===== src/rtl/operand_issue_stage.sv =====
// operand_issue_stage
//
// Issue stage sitting between decode and the execution units. One decoded
// instruction is parked in the issue slot. Its source indices go out to the
// hazard/bypass unit and to the register-file read ports. Each operand is
// taken from the bypass network when it hits and from the register file
// otherwise. The instruction waits in the slot while any enabled source is
// blocked. Resolved instructions launch into a registered output toward
// execute. Both sides use valid/ready handshakes, and a flush kills the slot
// and the output register.
//
// Occupancy (slot_valid | ex_valid | meaning):
//   0 | 0 | idle, decode accepted freely
//   1 | 0 | instruction waiting on operands (or about to launch)
//   0 | 1 | launched instruction waiting for execute
//   1 | 1 | pipeline full, slot launches only when execute drains
//
// Ports:
//   clk, rst            clock, asynchronous active-low reset
//   flush               kill slot and output register on the next edge
//   dec_*               decode-side instruction and valid/ready handshake
//   enable1/2, regIdx1/2   slot sources to the hazard unit and register file
//   block1/2            source pending with no bypass available
//   hitBypass1/2, bypassData1/2   bypass network
//   rf_rdata1/2         combinational register-file read data at regIdx1/2
//   ex_*                registered launch toward execute, with ex_ready
//   stall_cnt           saturating count of cycles lost to operand hazards

module operand_issue_stage #(
    parameter int ARCH_BITS    = 32,
    parameter int REG_IDX_BITS = 5,
    parameter int OP_BITS      = 6,
    parameter int CNT_BITS     = 16
) (
    input  logic                    clk,
    input  logic                    rst,
    input  logic                    flush,

    input  logic                    dec_valid,
    output logic                    dec_ready,
    input  logic [ARCH_BITS-1:0]    dec_pc,
    input  logic [OP_BITS-1:0]      dec_op,
    input  logic [REG_IDX_BITS-1:0] dec_dst,
    input  logic                    dec_we,
    input  logic                    dec_src1_en,
    input  logic                    dec_src2_en,
    input  logic [REG_IDX_BITS-1:0] dec_src1,
    input  logic [REG_IDX_BITS-1:0] dec_src2,
    input  logic                    dec_use_imm,
    input  logic [ARCH_BITS-1:0]    dec_imm,

    output logic                    enable1,
    output logic                    enable2,
    output logic [REG_IDX_BITS-1:0] regIdx1,
    output logic [REG_IDX_BITS-1:0] regIdx2,
    input  logic                    block1,
    input  logic                    block2,
    input  logic                    hitBypass1,
    input  logic                    hitBypass2,
    input  logic [ARCH_BITS-1:0]    bypassData1,
    input  logic [ARCH_BITS-1:0]    bypassData2,
    input  logic [ARCH_BITS-1:0]    rf_rdata1,
    input  logic [ARCH_BITS-1:0]    rf_rdata2,

    output logic                    ex_valid,
    input  logic                    ex_ready,
    output logic [ARCH_BITS-1:0]    ex_pc,
    output logic [OP_BITS-1:0]      ex_op,
    output logic [REG_IDX_BITS-1:0] ex_dst,
    output logic                    ex_we,
    output logic [ARCH_BITS-1:0]    ex_opA,
    output logic [ARCH_BITS-1:0]    ex_opB,
    output logic [ARCH_BITS-1:0]    ex_src2_data,

    output logic [CNT_BITS-1:0]     stall_cnt
);

    // Issue slot contents
    logic                    slot_valid;
    logic [ARCH_BITS-1:0]    slot_pc;
    logic [OP_BITS-1:0]      slot_op;
    logic [REG_IDX_BITS-1:0] slot_dst;
    logic                    slot_we;
    logic                    slot_src1_en;
    logic                    slot_src2_en;
    logic [REG_IDX_BITS-1:0] slot_src1;
    logic [REG_IDX_BITS-1:0] slot_src2;
    logic                    slot_use_imm;
    logic [ARCH_BITS-1:0]    slot_imm;

    logic [ARCH_BITS-1:0]    res1;
    logic [ARCH_BITS-1:0]    res2;
    logic [ARCH_BITS-1:0]    res_opb;
    logic                    ready_src;
    logic                    out_free;
    logic                    issue;
    logic                    accept;
    logic                    stall_cycle;

    assign enable1 = slot_valid & slot_src1_en;
    assign enable2 = slot_valid & slot_src2_en;
    assign regIdx1 = slot_src1;
    assign regIdx2 = slot_src2;

    // Bypass takes priority over the register file regardless of block.
    assign res1    = hitBypass1 ? bypassData1 : rf_rdata1;
    assign res2    = hitBypass2 ? bypassData2 : rf_rdata2;
    assign res_opb = slot_use_imm ? slot_imm : res2;

    assign ready_src = !(enable1 & block1) & !(enable2 & block2);
    assign out_free  = !ex_valid | ex_ready;
    assign issue     = slot_valid & ready_src & out_free & !flush;

    // Accept into an empty slot, or into one that is launching this cycle.
    // Combinational through block1/2, so decode sees hazards the same cycle.
    assign dec_ready = (!slot_valid | issue) & !flush;
    assign accept    = dec_valid & dec_ready;

    // Only operand hazards are counted; output back-pressure is not.
    assign stall_cycle = slot_valid & !ready_src & !flush;

    always_ff @(posedge clk or negedge rst) begin
        if (!rst) begin
            slot_valid   <= 1'b0;
            slot_pc      <= '0;
            slot_op      <= '0;
            slot_dst     <= '0;
            slot_we      <= 1'b0;
            slot_src1_en <= 1'b0;
            slot_src2_en <= 1'b0;
            slot_src1    <= '0;
            slot_src2    <= '0;
            slot_use_imm <= 1'b0;
            slot_imm     <= '0;
        end else if (flush) begin
            slot_valid <= 1'b0;
        end else if (accept) begin
            slot_valid   <= 1'b1;
            slot_pc      <= dec_pc;
            slot_op      <= dec_op;
            slot_dst     <= dec_dst;
            slot_we      <= dec_we;
            slot_src1_en <= dec_src1_en;
            slot_src2_en <= dec_src2_en;
            slot_src1    <= dec_src1;
            slot_src2    <= dec_src2;
            slot_use_imm <= dec_use_imm;
            slot_imm     <= dec_imm;
        end else if (issue) begin
            slot_valid <= 1'b0;
        end
    end

    // Output register: data fields only move on issue, valid drops when
    // execute takes the instruction and nothing replaces it.
    always_ff @(posedge clk or negedge rst) begin
        if (!rst) begin
            ex_valid     <= 1'b0;
            ex_pc        <= '0;
            ex_op        <= '0;
            ex_dst       <= '0;
            ex_we        <= 1'b0;
            ex_opA       <= '0;
            ex_opB       <= '0;
            ex_src2_data <= '0;
        end else if (flush) begin
            ex_valid <= 1'b0;
        end else if (issue) begin
            ex_valid     <= 1'b1;
            ex_pc        <= slot_pc;
            ex_op        <= slot_op;
            ex_dst       <= slot_dst;
            ex_we        <= slot_we;
            ex_opA       <= res1;
            ex_opB       <= res_opb;
            ex_src2_data <= res2;
        end else if (ex_ready) begin
            ex_valid <= 1'b0;
        end
    end

    always_ff @(posedge clk or negedge rst) begin
        if (!rst) begin
            stall_cnt <= '0;
        end else if (stall_cycle && (stall_cnt != {CNT_BITS{1'b1}})) begin
            stall_cnt <= stall_cnt + CNT_BITS'(1);
        end
    end

endmodule

===== config.mk =====
export PLATFORM = asap7
export DESIGN_NAME = operand_issue_stage
export DESIGN_NICKNAME = d
export VERILOG_FILES = /design/src/rtl/operand_issue_stage.sv
export SDC_FILE = /design/constraint.sdc
export NUM_CORES = 1
export LEC_CHECK = 0
export ABC_AREA = 1
export BUFFER_PORTS_ARGS = -buffer_cell BUFx2_ASAP7_75t_R
export CORE_MARGIN = 1
export CORE_UTILIZATION = 55
export CORNER = BC
export CTS_BUF_LIST = BUFx8_ASAP7_75t_R
export CTS_CLUSTER_DIAMETER = 5
export DETAILED_ROUTE_END_ITERATION = 10
export HOLD_SLACK_MARGIN = 15.0
export PLACE_DENSITY = 0.84
export SLEW_MARGIN = 10
export SYNTH_ARGS = -nofsm -noshare
export SYNTH_HDL_FRONTEND = slang
export SYNTH_SLANG_ARGS = --single-unit

===== constraint.sdc =====
# times in ps, capacitances in fF
create_clock -name clk -period 290 [get_ports clk]
set_input_delay 29 -clock clk [delete_from_list [all_inputs] [get_ports clk]]
set_output_delay 29 -clock clk [all_outputs]
set_load 1 [all_outputs]

==> impl_metrics.env, run 1 <==
export IMPL_numClockSinks=247
export IMPL_setup_viol=0
export IMPL_grtUsageTotal=0.159
export IMPL_crit_path_start_kind="register"
export IMPL_ir_worst_vdd_v=0.00478
export IMPL_critical_path_class="reg -> reg"
export IMPL_drive_gt1_frac=0.474
export IMPL_holdPathEnd="slot_imm[31]"
export IMPL_n_fill_cell=1117
export IMPL_synthTopCellsByCount="AO21x1 (296), DFFASRHQNx1 (247), NAND2x1 (179)"
export IMPL_grt_max_degree=94
export IMPL_reg2reg_slack_ps=9
export IMPL_r2r_end="slot_imm[9]"
export IMPL_vias_per_cell=6.69
export IMPL_drt_initial_drc_count=416
export IMPL_async_reset_ff_frac=1.00
export IMPL_pin_count=396
export IMPL_tightestPinTransition_ps=296
export IMPL_setup_tns_ps=0
export IMPL_grt_overflow=0
export IMPL_drt_first_pass_iters=4
export IMPL_hold_path_class="in -> reg"
export IMPL_final_setup_worst_slack_ps=9.12
export IMPL_synth_cells=1284
export IMPL_grt_pass1_vias=15400
export IMPL_finalCriticalPeriod_ps=281
export IMPL_yosysMostFrequentCell="AO21x1"
export IMPL_h_tree_depth=2
export IMPL_clk_latency_ps=62
export IMPL_n_antenna_cell=0
export IMPL_die_y_microns=20.1
export IMPL_avgSynthCellArea_sq_um=0.141
export IMPL_route_detailed_drc=0
export IMPL_synth_cell_types=23
export IMPL_worstSetupEndpointType="register"
export IMPL_nets=2667
export IMPL_cts_root_buf="BUFx8"
export IMPL_coreArea_sq_um=321
export IMPL_die_x_microns=20.1
export IMPL_synth_top_cell_area_share=0.519
export IMPL_detailed_place_hpwl_mm=3.19
export IMPL_finalCritPeriodShare=0.969
export IMPL_p_leak_nw=136
export IMPL_hold_depth=4
export IMPL_p_total_mw=4.48
export IMPL_rows=66
export IMPL_p_per_area_mw_per_mm2=16600
export IMPL_path_clk_slew_ps=11
export IMPL_gp_congestion=0.591
export IMPL_ys_seq_area_frac=0.519
export IMPL_finalClockSkew_ps=4.99
export IMPL_die_area_sq_um=405
export IMPL_vias=17400
export IMPL_hp_start="dec_valid"
export IMPL_synth_ff_type="DFFASRHQNx1"
export IMPL_final_hold_viol_count=0
export IMPL_status="complete, no violations"
export IMPL_port_buffers=395
export IMPL_yosys_area_top_type="DFFASRHQNx1"
export IMPL_ys_seq_elements=247
export IMPL_syn_cell_area_sq_um=181
export IMPL_start_util=0.562
export IMPL_ff2ff_path_depth=11
export IMPL_wirelength_mm=5.93
export IMPL_cts_tree="done"
export IMPL_synthTopCellsByArea="DFFASRHQNx1 (52%), AO21x1 (14%), NAND2x1 (8.7%), AND2x2 (6.6%), NOR2x1 (4.4%)"
export IMPL_ant_nets=0
export IMPL_utilization=0.838
export IMPL_place_ws_ps=57.9
export IMPL_drv_cap=0
export IMPL_area_growth_pct=49.3
export IMPL_maxSlewHeadroom=0.0755
export IMPL_arrival_ps=328
export IMPL_fmax_ghz=3.56
export IMPL_numCtsBuffers=37
export IMPL_slew_violations=0
export IMPL_grt_pass1_wl_mm=8.26
export IMPL_rr_startpoint="slot_valid"
export IMPL_avgRoutedWirePerCell_microns=2.28
export IMPL_clk_path_buf_depth=3
export IMPL_rsz0062_at_grt="no"
export IMPL_cp_required_ps=337
export IMPL_cp_max_fo=26
export IMPL_yosys_warnings=1
-- cell usage in the layout (no fill, tap or decap), types with 32 or more instances in the layout --
| cell type | count |
|---|---|
| TIEHIx1 | 247 |
| NAND2x1 | 179 |
| INVx1 | 180 |
| AO21x1 | 296 |
| AND2x2 | 135 |
| AOI211x1 | 32 |
| BUFx2 | 921 |
| BUFx8 | 44 |
| NOR2x1 | 91 |
| DFFASRHQNx1 | 247 |
-- critical path, cell delays in order, from the launching register on --
cell and delay (ps):
DFFASRHQNx1 52, NOR2x1 17, NAND2x1 13, NAND2x1 10, OR2x4 28, AOI21x1 18, AND2x4 38, BUFx6f 28
NAND2x1 9, BUFx2 15, NAND2x1 7, BUFx2 14
-- cell type report --
cell class	instances	area [sq um]	share of cell area
Inverter	178	7.81	0.0290
Sequential cell	247	93.6	0.348
Tap cell	132	3.85	0.0143
Multi-Input combinational cell	780	73.2	0.272
Timing Repair Buffer	950	71.0	0.264
Tie cell	247	10.8	0.0401
Clock buffer	44	7.70	0.0286
Clock inverter	21	1.43	0.00530
-- cell families after synthesis --
group | synth area share
compound gates | 0.185
other cells | 0.000242
xor+xnor | 0.00711
flops | 0.519
buf+inv | 0.0762
simple gates | 0.213
-- power breakdown --
group          internal (mW)  switching, mW
sequential              1.49          0.156
clock                  0.712          0.542
combinational          0.818          0.763
-- what timing repair did --
item,in CTS,in global routing
endpoints found under the hold margin,257,58
resized for setup,1,2
endpoints found under the setup margin,1,27
hold buffers,417,110
setup buffers,0,0
cloned,0,1
-- per-stage QoR --
step | hold WS, ps | instances | cell area (sq um)
after global placement | 39.4 | 2004 | 221
after floorplan | 12.1 | 1530 | 191
after global routing | 15.4 | 2599 | 269
after detailed placement | 39.9 | 2004 | 221
after CTS | -5.93 | 2486 | 261
final | 16.7 | 2599 | 269
-- registers in the layout, indices dropped and copies added (netlist names), 6 cells and up --
signal	count
slot_pc	32
ex_src2_data	32
ex_op	6
slot_imm	32
ex_opA	32
ex_opB	32
slot_op	6
stall_cnt	16
ex_pc	32
-- per-layer routing --
layer	up-vias	wire length, microns	track usage
M2	9056	1680	0.347
M6	0	0	0
M1	6076	-	-
M4	336	882	0.0484
M5	2	363	0.0570
M7	-	0	0
M3	1925	3000	0.329
-- how the worst max path moves through the flow --
stage / cells after the start / startpoint / slack (ps) / endpoint
floorplan: 11 / slot_valid / 67 / regIdx1[0]
global placement: 9 / slot_valid / 61 / slot_pc[27]
detailed placement: 9 / slot_valid / 58 / slot_pc[12]
CTS: 7 / slot_valid / 3 / dec_ready
global route: 7 / slot_valid / 5 / dec_ready
finish: 11 / slot_valid / 9 / slot_imm[9]
Note: power is estimated with default switching activity, not from simulation.
==> inputs of run 2 (changes only) <==
Settings changed: REMOVE_ABC_BUFFERS set to 1.
==> run 2 against run 1 <==
Net effect: via count increased by 2.9%; critical path type unchanged; sequential share of layout area is 0.38 points lower; combinational power up 6%; largest power group is now combinational cells; worst hold slack lost 0.97 ps.
==> impl_metrics.env, run 2 (synthesis gave the netlist of run 1 again) <==
export IMPL_status="complete, no violations"
export IMPL_whs_ps=15.8
export IMPL_route_detailed_drc=0
export IMPL_drv_cap=0
export IMPL_rsz0062_at_grt="no"
export IMPL_fmax_ghz=3.54
export IMPL_rr_startpoint="slot_valid"
export IMPL_vias_per_cell=6.73
export IMPL_grt_pass1_wl_mm=8.08
export IMPL_place_inst=2004
export IMPL_port_buffers=395
export IMPL_finalInstanceArea_sq_um=272
export IMPL_cts_root_buf="BUFx8"
export IMPL_numClockSinks=247
export IMPL_hp_start="bypassData2[9]"
export IMPL_detailed_place_hpwl_mm=3.13
export IMPL_final_hold_viol_count=0
export IMPL_vias=17900
export IMPL_grt_overflow=0
export IMPL_cp_num_buf_inv=5
export IMPL_hold_depth=5
export IMPL_coreArea_sq_um=321
export IMPL_cp_slowest_cell="DFFASRHQNx1"
export IMPL_die_area_sq_um=405
export IMPL_wirelength_mm=6.13
export IMPL_path_delay_family="simple AND/OR/NAND/NOR gates"
export IMPL_clk_path_buf_depth=3
export IMPL_die_y_microns=20.1
export IMPL_finalClockSkew_ps=5.07
export IMPL_worstSetupEndpointType="register"
export IMPL_finalCritPeriodShare=0.975
export IMPL_place_area_sq_um=221
export IMPL_final_cell_mix="BUFx2 (990), AO21x1 (296), DFFASRHQNx1 (247), TIEHIx1 (247), INVx1 (184)"
export IMPL_area_growth_pct=50.9
export IMPL_ff2ff_path_depth=11
export IMPL_cp_slowest_stage_delay_ps=50
export IMPL_start_util=0.562
export IMPL_crit_path_start_kind="register"
export IMPL_maxSlewHeadroom=0.351
export IMPL_slew_violations=0
export IMPL_critical_path_class="reg -> reg"
export IMPL_grt_pass1_vias=15400
export IMPL_drive_gt1_frac=0.485
export IMPL_p_leak_nw=136
export IMPL_die_x_microns=20.1
export IMPL_fin_cells=2658
export IMPL_tightestPinTransition_ps=208
export IMPL_final_common_cell="BUFx2"
export IMPL_arrival_ps=332
export IMPL_grt_max_degree=90
export IMPL_gp_congestion=0.580
export IMPL_numCtsBuffers=31
export IMPL_path_cells="BUFx3 > OR3x1 > OR2x6 > AOI21x1 > BUFx3 > AND2x4 > BUFx6f > NAND2x1 > BUFx2 > NAND2x1 > BUFx2"
export IMPL_holdPathEnd="ex_src2_data[9]"
export IMPL_hold_path_class="in -> reg"
export IMPL_finalCriticalPeriod_ps=283
export IMPL_p_per_area_mw_per_mm2=16000
export IMPL_n_antenna_cell=0
export IMPL_ant_nets=0
export IMPL_routedLengthm2_mm=1.63
export IMPL_cts_tree="done"
export IMPL_cp_max_fo=21
export IMPL_setup_tns_ps=0
export IMPL_clk_latency_ps=67
export IMPL_avgRoutedWirePerCell_microns=2.31
export IMPL_p_total_mw=4.36
export IMPL_n_fill_cell=1036
export IMPL_dr_wl_m3_mm=3.12
export IMPL_wl_m4_mm=1.04
export IMPL_nets=2731
export IMPL_rows=66
export IMPL_cp_required_ps=339
export IMPL_h_tree_depth=1
export IMPL_pin_count=396
export IMPL_ir_worst_vdd_v=0.00493
export IMPL_grtUsageTotal=0.154
export IMPL_setup_viol=0
export IMPL_drt_first_pass_iters=4
export IMPL_r2r_end="slot_op[2]"
export IMPL_reg2reg_slack_ps=7
export IMPL_drt_initial_drc_count=458
export IMPL_path_clk_slew_ps=13
==> run 2: how the worst max path moves through the flow <==
stage | end | depth (start not counted) | start | slack [ps]
6_report | slot_op[2] | 11 | slot_valid | 7
4_1_cts | dec_ready | 7 | slot_valid | 3
5_1_grt | dec_ready | 7 | slot_valid | 6
3_3_place_gp | dec_ready | 7 | slot_valid | 58
3_5_place_dp | dec_ready | 7 | slot_valid | 56
2_1_floorplan | regIdx1[4] | 8 | slot_valid | -515
==> run 2: repair_timing <==
| action | in CTS | in global routing |
|---|---|---|
| hold buffers | 415 | 182 |
| cloned | 1 | 0 |
| resized for setup | 3 | 4 |
| endpoints found under the setup margin | 1 | 1 |
| setup buffers | 0 | 2 |
| hold endpoints to repair | 244 | 84 |
| pin swaps | 0 | 1 |
==> run 2: report_power, final <==
group	internal (mW)	switching [mW]	leakage, nW
clock	0.554	0.499	5.93
combinational	0.877	0.791	103
sequential	1.49	0.156	28.0
total	2.92	1.45	136
==> run 2: final cells by class <==
cell class              instances  area, sq um  area share
multi-input cells             780         73.2       0.269
well taps                     132         3.85      0.0141
clock inverters                20         1.47     0.00541
inverters                     178         7.81      0.0287
repair buffers               1020         75.7       0.278
flip-flops and latches        247         93.6       0.344
tie cells                     247         10.8      0.0397
clock buffers                  34         5.95      0.0218
==> run 2: metrics by stage <==
stage | worst slack [ps] | utilization
6_report | 7.30 | 0.848
5_1_grt | 5.50 | 0.848
4_1_cts | 3.05 | 0.805
3_5_place_dp | 55.8 | 0.688
3_3_place_gp | 57.6 | 0.688
2_1_floorplan | -515 | -
==> run 2: layer usage <==
layer,track usage,share of wire
M7,0,0.0016
M6,0,0.0013
M5,0.0440,0.052
M4,0.0566,0.17
M3,0.324,0.51
M2,0.331,0.27
==> run 2: worst reg2reg max path: cells and delay by family (launching register included) <==
kind,cells,stage delay [ps]
AO/OA/AOI/OAI,1,13
buffers and inverters,5,101
AND/OR/NAND/NOR,5,103
flip-flops,1,50
==> inputs of run 3 (changes only) <==
Settings changed: BUFFER_PORTS_ARGS -buffer_cell BUFx2_ASAP7_75t_R to unset, CORE_UTILIZATION 55 to 58, DONT_BUFFER_PORTS set to 1, PLACE_DENSITY 0.84 to 0.76.
==> run 3 against run 2 <==
Net effect: final cell count is 15% lower; largest power group is now registers; die area is 4.7% lower; critical path type unchanged; the run now ends with setup timing unresolved; non-clock buffer count is 414 lower; critical endpoint is now slot_pc[4]; first-iteration DRC count is 1.1% lower; sequential share of layout area is 4.0 points higher; worst hold slack worse by 0.26 ps.
==> impl_metrics.env, run 3 (synthesis gave the netlist of run 1 again) <==
export IMPL_status="complete, but fails checks"
export IMPL_violations="setup timing"
export IMPL_hold_path_class="in -> reg"
export IMPL_wirelength_mm=5.05
export IMPL_coreArea_sq_um=309
export IMPL_gp_congestion=0.596
export IMPL_clk_path_buf_depth=3
export IMPL_cp_required_ps=336
export IMPL_n_antenna_cell=0
export IMPL_ff2ff_path_depth=9
export IMPL_pin_count=396
export IMPL_rows=65
export IMPL_die_x_microns=19.6
export IMPL_tightestPinTransition_ps=227
export IMPL_multiInputGateArea_sq_um=73.3
export IMPL_ant_nets=0
export IMPL_crit_path_start_kind="register"
export IMPL_avgRoutedWirePerCell_microns=2.24
export IMPL_maxSlewHeadroom=0.292
export IMPL_area_growth_pct=35.2
export IMPL_finalInstanceArea_sq_um=244
export IMPL_finalCriticalPeriod_ps=296
export IMPL_place_area_sq_um=191
export IMPL_finalCritPeriodShare=1.02
export IMPL_final_cell_mix="BUFx2 (586), AO21x1 (296), DFFASRHQNx1 (247), TIEHIx1 (247), INVx1 (182)"
export IMPL_route_detailed_drc=0
export IMPL_numClockSinks=247
export IMPL_finalClockSkew_ps=4.93
export IMPL_grt_overflow=0
export IMPL_drv_cap=0
export IMPL_final_common_cell="BUFx2"
export IMPL_critical_path_class="reg -> reg"
export IMPL_grt_pass1_vias=12800
export IMPL_die_y_microns=19.6
export IMPL_whs_ps=15.5
export IMPL_start_util=0.584
export IMPL_cts_setup_buffers=0
export IMPL_drive_gt1_frac=0.388
export IMPL_grt_pass1_wl_mm=6.68
export IMPL_grt_m4_usage=0.0677
export IMPL_cts_tree="done"
export IMPL_h_tree_depth=2
export IMPL_use_m2=0.281
export IMPL_worstSetupEndpointType="register"
export IMPL_drt_first_pass_iters=4
export IMPL_hp_start="dec_valid"
export IMPL_grtUsageTotal=0.134
export IMPL_vias_per_cell=6.78
export IMPL_vias=15300
export IMPL_drt_initial_drc_count=453
export IMPL_final_hold_viol_count=0
export IMPL_clk_latency_ps=61
export IMPL_p_per_area_mw_per_mm2=17100
export IMPL_detailed_place_hpwl_mm=2.74
export IMPL_cts_root_buf="BUFx8"
export IMPL_arrival_ps=342
export IMPL_numCtsBuffers=36
export IMPL_p_leak_nw=120
export IMPL_fmax_ghz=3.38
export IMPL_final_setup_worst_slack_ps=-5.73
export IMPL_grt_busiest_layer="M2"
export IMPL_reg2reg_slack_ps=-6
export IMPL_setup_viol=7
export IMPL_holdPathEnd="slot_pc[8]"
export IMPL_ir_worst_vdd_v=0.00480
export IMPL_hold_depth=4
export IMPL_nets=2322
export IMPL_setup_tns_ps=-16.1
export IMPL_r2r_end="slot_pc[4]"
export IMPL_utilization=0.790
export IMPL_n_fill_cell=1213
export IMPL_rsz0062_at_grt="no"
export IMPL_path_clk_slew_ps=12
export IMPL_regArea_sq_um=93.6
export IMPL_cp_max_fo=90
export IMPL_slew_violations=0
export IMPL_port_buffers=0
export IMPL_die_area_sq_um=386
export IMPL_rr_startpoint="slot_valid"
export IMPL_use_m3=0.273
export IMPL_grt_max_degree=248
## run 3: layout make-up
cell class                      instances  area share
Tap cell                              130      0.0155
Multi-Input combinational cell        780       0.300
Clock inverter                         26     0.00855
Timing Repair Buffer                  606       0.188
Clock buffer                           39      0.0280
Tie cell                              247      0.0443
Inverter                              178      0.0320
Sequential cell                       247       0.384
## run 3: routing by layer
layer  vias to the layer above  wire (microns)  part of all wire
M2                        7982            1370              0.27
M3                        1638            2550              0.51
M5                           2             236             0.047
M4                         272             887              0.18
M6                           0               0                 0
M7                           -               0                 0
M1                        5387               -                 -
## run 3: worst max path at each step
stage / start / to / slack, ps / cells after the start
after detailed placement: slot_valid / slot_imm[9] / 47 / 9
after floorplan: slot_valid / regIdx1[4] / -515 / 8
final: slot_valid / slot_pc[4] / -6 / 9
after CTS: slot_valid / dec_ready / 18 / 6
after global routing: slot_valid / slot_dst[3] / 3 / 12
after global placement: slot_valid / slot_imm[11] / 50 / 9
## run 3: per-stage QoR
stage | worst slack, ps | total power, mW | std cells
final | -5.73 | 4.18 | 2253
after global routing | 3.19 | 4.29 | 2253
after CTS | 17.5 | 3.98 | 1998
after detailed placement | 47.4 | 2.59 | 1598
after global placement | 50.2 | 2.58 | 1598
after floorplan | -515 | 2.49 | 1452
## run 3: worst max-delay path: stages (launching register included)
cell and delay (ps):
DFFASRHQNx1 53, NOR2x1 18, NAND2x1 9, NAND2x1 12, OR2x4 25, AOI21x1 12
BUFx10 28, AO21x1 41, NAND2x1 12, BUFx2 16
## run 3: power by group
group / total (mW) / internal, mW / switching [mW] / leakage [nW]
Combinational: 1.34 / 0.661 / 0.683 / 84.6
Clock: 1.20 / 0.647 / 0.553 / 7.18
Sequential: 1.64 / 1.49 / 0.147 / 28.0
## run 3: timing repair
action,CTS,global route
hold endpoints to repair,440,242
endpoints found under the setup margin,0,5
hold buffers,335,253
